$ cat src/rtl/alu_operand_stage_if.sv
// Decode-side and ALU-side handshake bundle for the operand stage.
// The slave modport is the stage's view; master is the surrounding pipeline's view.
interface alu_operand_stage_if;
  localparam int unsigned XLEN = 32;
  localparam int unsigned RIDX = 5;

  logic            in_valid;
  logic            in_ready;
  logic [RIDX-1:0] in_rs1;
  logic [RIDX-1:0] in_rs2;
  logic [XLEN-1:0] in_imm;
  logic            in_use_imm;
  logic [3:0]      in_alu_op;
  logic [1:0]      in_btype;
  logic [RIDX-1:0] in_rd;

  logic            out_valid;
  logic            out_ready;
  logic [3:0]      out_alu_op;
  logic [1:0]      out_btype;
  logic [XLEN-1:0] out_in_1;
  logic [XLEN-1:0] out_in_2;
  logic [RIDX-1:0] out_rd;

  modport slave (
    input  in_valid, in_rs1, in_rs2, in_imm, in_use_imm, in_alu_op, in_btype, in_rd,
    output in_ready,
    output out_valid, out_alu_op, out_btype, out_in_1, out_in_2, out_rd,
    input  out_ready
  );

  modport master (
    output in_valid, in_rs1, in_rs2, in_imm, in_use_imm, in_alu_op, in_btype, in_rd,
    input  in_ready,
    input  out_valid, out_alu_op, out_btype, out_in_1, out_in_2, out_rd,
    output out_ready
  );
endinterface

$ cat src/rtl/alu_operand_stage.sv
// Operand fetch stage: register file with writeback bypass feeding a one-deep
// registered skid-free output slot toward the ALU.
module alu_operand_stage #(
  parameter logic [31:0] SP_INIT = 32'h0000_2ffc
) (
  input  logic                clk,
  input  logic                reset_n,
  alu_operand_stage_if.slave  bus,
  input  logic                wb_en,
  input  logic [4:0]          wb_rd,
  input  logic [31:0]         wb_data,
  output logic [31:0]         accept_count
);
  localparam int unsigned XLEN = 32;
  localparam int unsigned NREG = 32;
  localparam int unsigned RIDX = 5;
  localparam int unsigned SP_IDX = 2;

  logic [XLEN-1:0] regs [NREG];
  logic [XLEN-1:0] rs1_val_c;
  logic [XLEN-1:0] rs2_val_c;
  logic            accept_c;

  assign bus.in_ready = !bus.out_valid || bus.out_ready;
  assign accept_c     = bus.in_valid && bus.in_ready;

  // Source reads see a same-cycle writeback; x0 is hardwired to zero.
  always_comb begin
    rs1_val_c = '0;
    rs2_val_c = '0;
    if (bus.in_rs1 != RIDX'(0))
      rs1_val_c = (wb_en && (wb_rd == bus.in_rs1)) ? wb_data : regs[bus.in_rs1];
    if (bus.in_rs2 != RIDX'(0))
      rs2_val_c = (wb_en && (wb_rd == bus.in_rs2)) ? wb_data : regs[bus.in_rs2];
  end

  // Register file; writeback is independent of the handshake.
  always_ff @(posedge clk or negedge reset_n) begin
    if (!reset_n) begin
      for (int unsigned i = 0; i < NREG; i++)
        regs[i] <= (i == SP_IDX) ? SP_INIT : '0;
    end else if (wb_en && (wb_rd != RIDX'(0))) begin
      regs[wb_rd] <= wb_data;
    end
  end

  // Output slot: operands frozen at accept, replaced on simultaneous drain+accept.
  always_ff @(posedge clk or negedge reset_n) begin
    if (!reset_n) begin
      bus.out_valid  <= 1'b0;
      bus.out_alu_op <= '0;
      bus.out_btype  <= '0;
      bus.out_in_1   <= '0;
      bus.out_in_2   <= '0;
      bus.out_rd     <= '0;
      accept_count   <= '0;
    end else begin
      if (accept_c) begin
        bus.out_valid  <= 1'b1;
        bus.out_alu_op <= bus.in_alu_op;
        bus.out_btype  <= bus.in_btype;
        bus.out_in_1   <= rs1_val_c;
        bus.out_in_2   <= bus.in_use_imm ? bus.in_imm : rs2_val_c;
        bus.out_rd     <= bus.in_rd;
        accept_count   <= accept_count + XLEN'(1);
      end else if (bus.out_ready) begin
        bus.out_valid  <= 1'b0;
      end
    end
  end
endmodule

$ cat src/flat_wrapper.sv
// flat-port wrapper written by rule: the top's interface ports become plain ports
module alu_operand_stage_flat 
#(
  parameter logic [31:0] SP_INIT = 32'h0000_2ffc
)
  (clk, reset_n, wb_en, wb_rd, wb_data, accept_count, bus_in_valid, bus_in_rs1, bus_in_rs2, bus_in_imm, bus_in_use_imm, bus_in_alu_op, bus_in_btype, bus_in_rd, bus_in_ready, bus_out_valid, bus_out_alu_op, bus_out_btype, bus_out_in_1, bus_out_in_2, bus_out_rd, bus_out_ready);
  alu_operand_stage_if bus_i ();
  input  logic clk;
  input  logic reset_n;
  input  logic wb_en;
  input  logic [4:0] wb_rd;
  input  logic [31:0] wb_data;
  output logic [31:0] accept_count;
  input wire logic [$bits(bus_i.in_valid)-1:0] bus_in_valid;
  input wire logic [$bits(bus_i.in_rs1)-1:0] bus_in_rs1;
  input wire logic [$bits(bus_i.in_rs2)-1:0] bus_in_rs2;
  input wire logic [$bits(bus_i.in_imm)-1:0] bus_in_imm;
  input wire logic [$bits(bus_i.in_use_imm)-1:0] bus_in_use_imm;
  input wire logic [$bits(bus_i.in_alu_op)-1:0] bus_in_alu_op;
  input wire logic [$bits(bus_i.in_btype)-1:0] bus_in_btype;
  input wire logic [$bits(bus_i.in_rd)-1:0] bus_in_rd;
  output wire logic [$bits(bus_i.in_ready)-1:0] bus_in_ready;
  output wire logic [$bits(bus_i.out_valid)-1:0] bus_out_valid;
  output wire logic [$bits(bus_i.out_alu_op)-1:0] bus_out_alu_op;
  output wire logic [$bits(bus_i.out_btype)-1:0] bus_out_btype;
  output wire logic [$bits(bus_i.out_in_1)-1:0] bus_out_in_1;
  output wire logic [$bits(bus_i.out_in_2)-1:0] bus_out_in_2;
  output wire logic [$bits(bus_i.out_rd)-1:0] bus_out_rd;
  input wire logic [$bits(bus_i.out_ready)-1:0] bus_out_ready;
  assign bus_i.in_valid = bus_in_valid;
  assign bus_i.in_rs1 = bus_in_rs1;
  assign bus_i.in_rs2 = bus_in_rs2;
  assign bus_i.in_imm = bus_in_imm;
  assign bus_i.in_use_imm = bus_in_use_imm;
  assign bus_i.in_alu_op = bus_in_alu_op;
  assign bus_i.in_btype = bus_in_btype;
  assign bus_i.in_rd = bus_in_rd;
  assign bus_in_ready = bus_i.in_ready;
  assign bus_out_valid = bus_i.out_valid;
  assign bus_out_alu_op = bus_i.out_alu_op;
  assign bus_out_btype = bus_i.out_btype;
  assign bus_out_in_1 = bus_i.out_in_1;
  assign bus_out_in_2 = bus_i.out_in_2;
  assign bus_out_rd = bus_i.out_rd;
  assign bus_i.out_ready = bus_out_ready;
  alu_operand_stage #(.SP_INIT(SP_INIT)) u_core (.clk(clk), .reset_n(reset_n), .bus(bus_i), .wb_en(wb_en), .wb_rd(wb_rd), .wb_data(wb_data), .accept_count(accept_count));
endmodule
$ cat config.mk
export PLATFORM = ihp-sg13g2
export DESIGN_NAME = alu_operand_stage_flat
export DESIGN_NICKNAME = d
export VERILOG_FILES = /design/src/rtl/alu_operand_stage_if.sv /design/src/rtl/alu_operand_stage.sv /design/src/flat_wrapper.sv
export SDC_FILE = /design/constraint.sdc
export NUM_CORES = 2
export LEC_CHECK = 0
export ABC_AREA = 1
export ABC_CLOCK_PERIOD_IN_PS = 2000
export BUFFER_PORTS_ARGS = -buffer_cell sg13g2_buf_2
export CAP_MARGIN = 20
export CORE_MARGIN = 30
export CORE_UTILIZATION = 48
export CTS_BUF_LIST = sg13g2_buf_4
export DETAILED_ROUTE_END_ITERATION = 10
export PLACE_DENSITY = 0.7
export SLEW_MARGIN = 10
export SYNTH_ARGS = -nofsm -noshare
export SYNTH_HDL_FRONTEND = slang
export SYNTH_SLANG_ARGS = --single-unit
$ cat constraint.sdc
create_clock -name clk -period 2 [get_ports clk]
set_input_delay 0.3 -clock clk [delete_from_list [all_inputs] [get_ports clk]]
set_output_delay 0.3 -clock clk [all_outputs]
set_load 0.03 [all_outputs]
==> out/metrics.yaml <==
floorplanning:
  initial_utilization: 0.4846
  die_h_um: 536.4
  core-area_um2: 224800
  die_area_um2: 287700
  rows: 125
  die_w_um: 536.4
  io_pins: 205
  tap_cells: 0
logic_synthesis:
  avgSynthCellArea_um2: 14.32
  synth_warnings: 1
  muxShareOfSynthArea: 0.003665
  synthSimpleGateAreaFrac: 0.1590
  synth_cells: 7608
  yosysUniqueCellTypes: 30
  syn_nets: 7704
  ys_seq_elements: 1100
  synth_seq_area_share: 0.4948
  synth_compound_area_frac: 0.2585
  synth_xor_xnor_area_share: 0.003865
  synth_comb_area_leader: "compound AO/OA/AOI/OAI gates"
  netlist_area_um2: 108900
setup_path:
  crit_path_top_delay_cell: "dlygate4sd3_1"
  crit_arrival_ns: 2.38
  crit_chain: "a21oi_2 > inv_2 > buf_4 > buf_1 > buf_1 > a21oi_1 > dlygate4sd3_1 > a22oi_1"
  worst_path_most_repeated_cell: "buf_1"
  cp_max_fo: 8
  start_kind: "flop"
  cp_data_required_time_ns: 2.56
  worst_path_largest_cell_delay_ns: 0.41
  path_buf_inv: 5
  end_kind: "flop"
  cp_top_family: "buffers and inverters"
  crit_type: "flop to flop"
placement:
  gp_congestion: 0.5497
  hpwl_mm: 265.5
  pre_cts_slack_ns: -0.1187
  portBuffers: 204
  place_area_um2: 120000
sta:
  drv_fanout: 1
  finalCriticalPeriod_ns: 1.817
  rsz0062_at_grt: "no"
  max_freq_ghz: 0.5503
  tightest_slew_ns: 0.5304
  setup_viol: 0
  relSlewSlack: 0.7885
  setup_slack_ns: 0.1828
  whs_ns: 0.1226
  slew_viol_final: 0
  clock_skew_ns: 0.04154
  hold_violations: 0
  min_period_over_period: 0.9086
grt:
  grt_max_degree: 17
  grt_antenna_before_repair: 3
  grt_busiest_layer: "Metal2"
  grt_pass1_vias: 60650
  grt.total_usage: 0.1479
  grtUsagemetal4: 0.02065
  grtUsagemetal3: 0.2479
  metal2_usage: 0.3295
  grt_pass1_wl_mm: 488.5
  grt-ovfl-total: 0
finish:
  finalInstanceArea_um2: 125600
  num_antenna_cells: 0
  drive_gt1_frac: 0.1121
  final_nets: 9045
  syn_to_final_growth_pct: 15.32
clock_tree:
  cts.sinks: 1100
  clk_path_buf_depth: 4
  clkTransAtPathRegs_ns: 0.05
  cts_tree: "done"
  cts-buffers-inserted: 240
  cts_setup_buffers: 0
  h-tree-depth: 5
  cts_root_buf: "buf_4"
  insertion_delay_ns: 0.72
power_and_ir_drop:
  irDropWorstVdd_uv: 29350
  p_leak_uw: 6.867
  p_total_uw: 55560
  p_per_area_nw_per_um2: 442.3
detailed_routing:
  drt-vias-per-instance: 7.194
  num_vias: 65130
  drt_first_pass_iters: 5
  dr.first_iter.drc_count: 5438
  drc_errors: 0
  drt_wl_total_mm: 340.9
  wire_per_inst_um: 37.66
  ant_nets: 0
job:
  drv_cap: 0
hold_path:
  hold_path.class: "input port to flop"
status:
  violations: "fanout limit"
  status: "complete, but fails checks"
[metrics by stage]
stage	TNS, ns	utilization	std cells
5_1_grt	0	0.5589	9053
2_1_floorplan	0	-	7608
3_5_place_dp	-1.115	0.5339	8617
6_report	0	0.5589	9053
3_3_place_gp	-0.3390	0.5338	8615
4_1_cts	0	0.5588	9052
[cells by family (layout without fill, tap and decap cells)]
logic type,Yosys count,count (layout)
buffers and inverters,1333,2778
flip-flops,1100,1100
AO/OA/AOI/OAI,2955,2955
multiplexers,22,22
XOR/XNOR,29,29
AND/OR/NAND/NOR,2169,2169
[worst paths after layout]
kind                                    startpoint                 endpoint  slack (ns)  depth (start not counted)
min reg2reg                u_core.accept_count[31]  u_core.accept_count[31]        0.29                          1
min                                       wb_rd[3]         u_core.regs[360]        0.12                          5
max                           u_core.bus.out_valid   u_core.bus.out_in_2[1]        0.18                          8
max reg2reg                   u_core.bus.out_valid   u_core.bus.out_in_2[1]        0.18                          8
max in group asynchronous                  reset_n         u_core.regs[818]        0.86                          7
min in group asynchronous                  reset_n         u_core.regs[898]        0.45                          3
[layout make-up]
| cell class | count | area, um2 |
|---|---|---|
| Sequential cell | 1100 | 53890 |
| Fill cell | 12440 | 99150 |
| Multi-Input combinational cell | 5175 | 46300 |
| Clock buffer | 241 | 3498 |
| Clock inverter | 105 | 642.3 |
| Timing Repair Buffer | 1871 | 18220 |
| Inverter | 561 | 3059 |
[metal layers]
metal   part of all wire  wire length (um)  vias to the layer above
Metal1                 -                 -                    29630
Metal2              0.42            143500                    30800
Metal3              0.46            157600                     4495
Metal4              0.11             37110                      201
Metal5            0.0081              2763                        -
[synth_stat cells (all sizes together)]
master	n	share of area
a22oi	269	0.027
mux2	22	0.0037
inv	561	0.028
a21oi	771	0.064
o21ai	1704	0.14
xnor2	17	0.0023
nand3	343	0.029
nand2	1386	0.092
buf	772	0.052
nor3	65	0.0056
nand4	92	0.0092
nor4	3	0.00030
nand3b	9	0.0010
and3	15	0.0017
and2	7	0.00058
a21o	160	0.019
a221oi	51	0.0068
nor2	78	0.0053
nand2b	149	0.012
or2	1	0.000083
nor2b	21	0.0017
xor2	12	0.0016
dfrbpq	1100	0.49
[what timing repair did]
item,in CTS,in global routing
hold buffers,89,1
endpoints found under the hold margin,226,1
setup endpoints to repair,0,3
gates resized for setup,0,1
[layout by cell type (no fill, tap or decap)]
cell	synthesis	final
dlygate4sd3_1	0	90
nand2_2	3	3
a21oi_1	770	770
nor3_2	3	3
nor4_1	3	3
mux2_1	22	22
inv_2	2	36
buf_4	3	355
dfrbpq_1	1100	1100
or2_1	1	1
inv_4	0	2
buf_2	27	489
a21oi_2	1	1
buf_16	0	4
xnor2_1	17	17
nand3_1	343	343
o21ai_1	1704	1704
and2_1	7	7
nand2b_1	149	149
nor2b_1	21	21
nand4_1	92	92
xor2_1	12	12
nor3_1	62	62
and3_1	15	15
a22oi_1	269	269
a21o_1	160	160
buf_1	742	1054
nand3b_1	9	9
nor2_1	76	76
nor2_2	2	2
buf_8	0	120
a221oi_1	51	51
nand2_1	1383	1383
inv_1	559	628
[state kept, by name (all words and copies together), names as in the netlist]
signal,flops
u_core.regs,992
u_core.accept_count,32
u_core.bus.out_in_1,32
u_core.bus.out_in_2,32
u_core.bus.out_rd,5
u_core.bus.out_alu_op,4
u_core.bus.out_btype,2
u_core.bus.out_valid,1
[tightest hold or removal path, stage by stage]
cell and delay [ns]:
buf_2 0.11, nor3_1 0.10, nand2_1 0.06, buf_4 0.15
o21ai_1 0.06
[report_power, final]
part	internal, uW	switching, uW
Combinational	3230	5160
Sequential	34800	1980
Clock	4630	5770
Total	42600	12900
(Power assumes the default switching activity.)
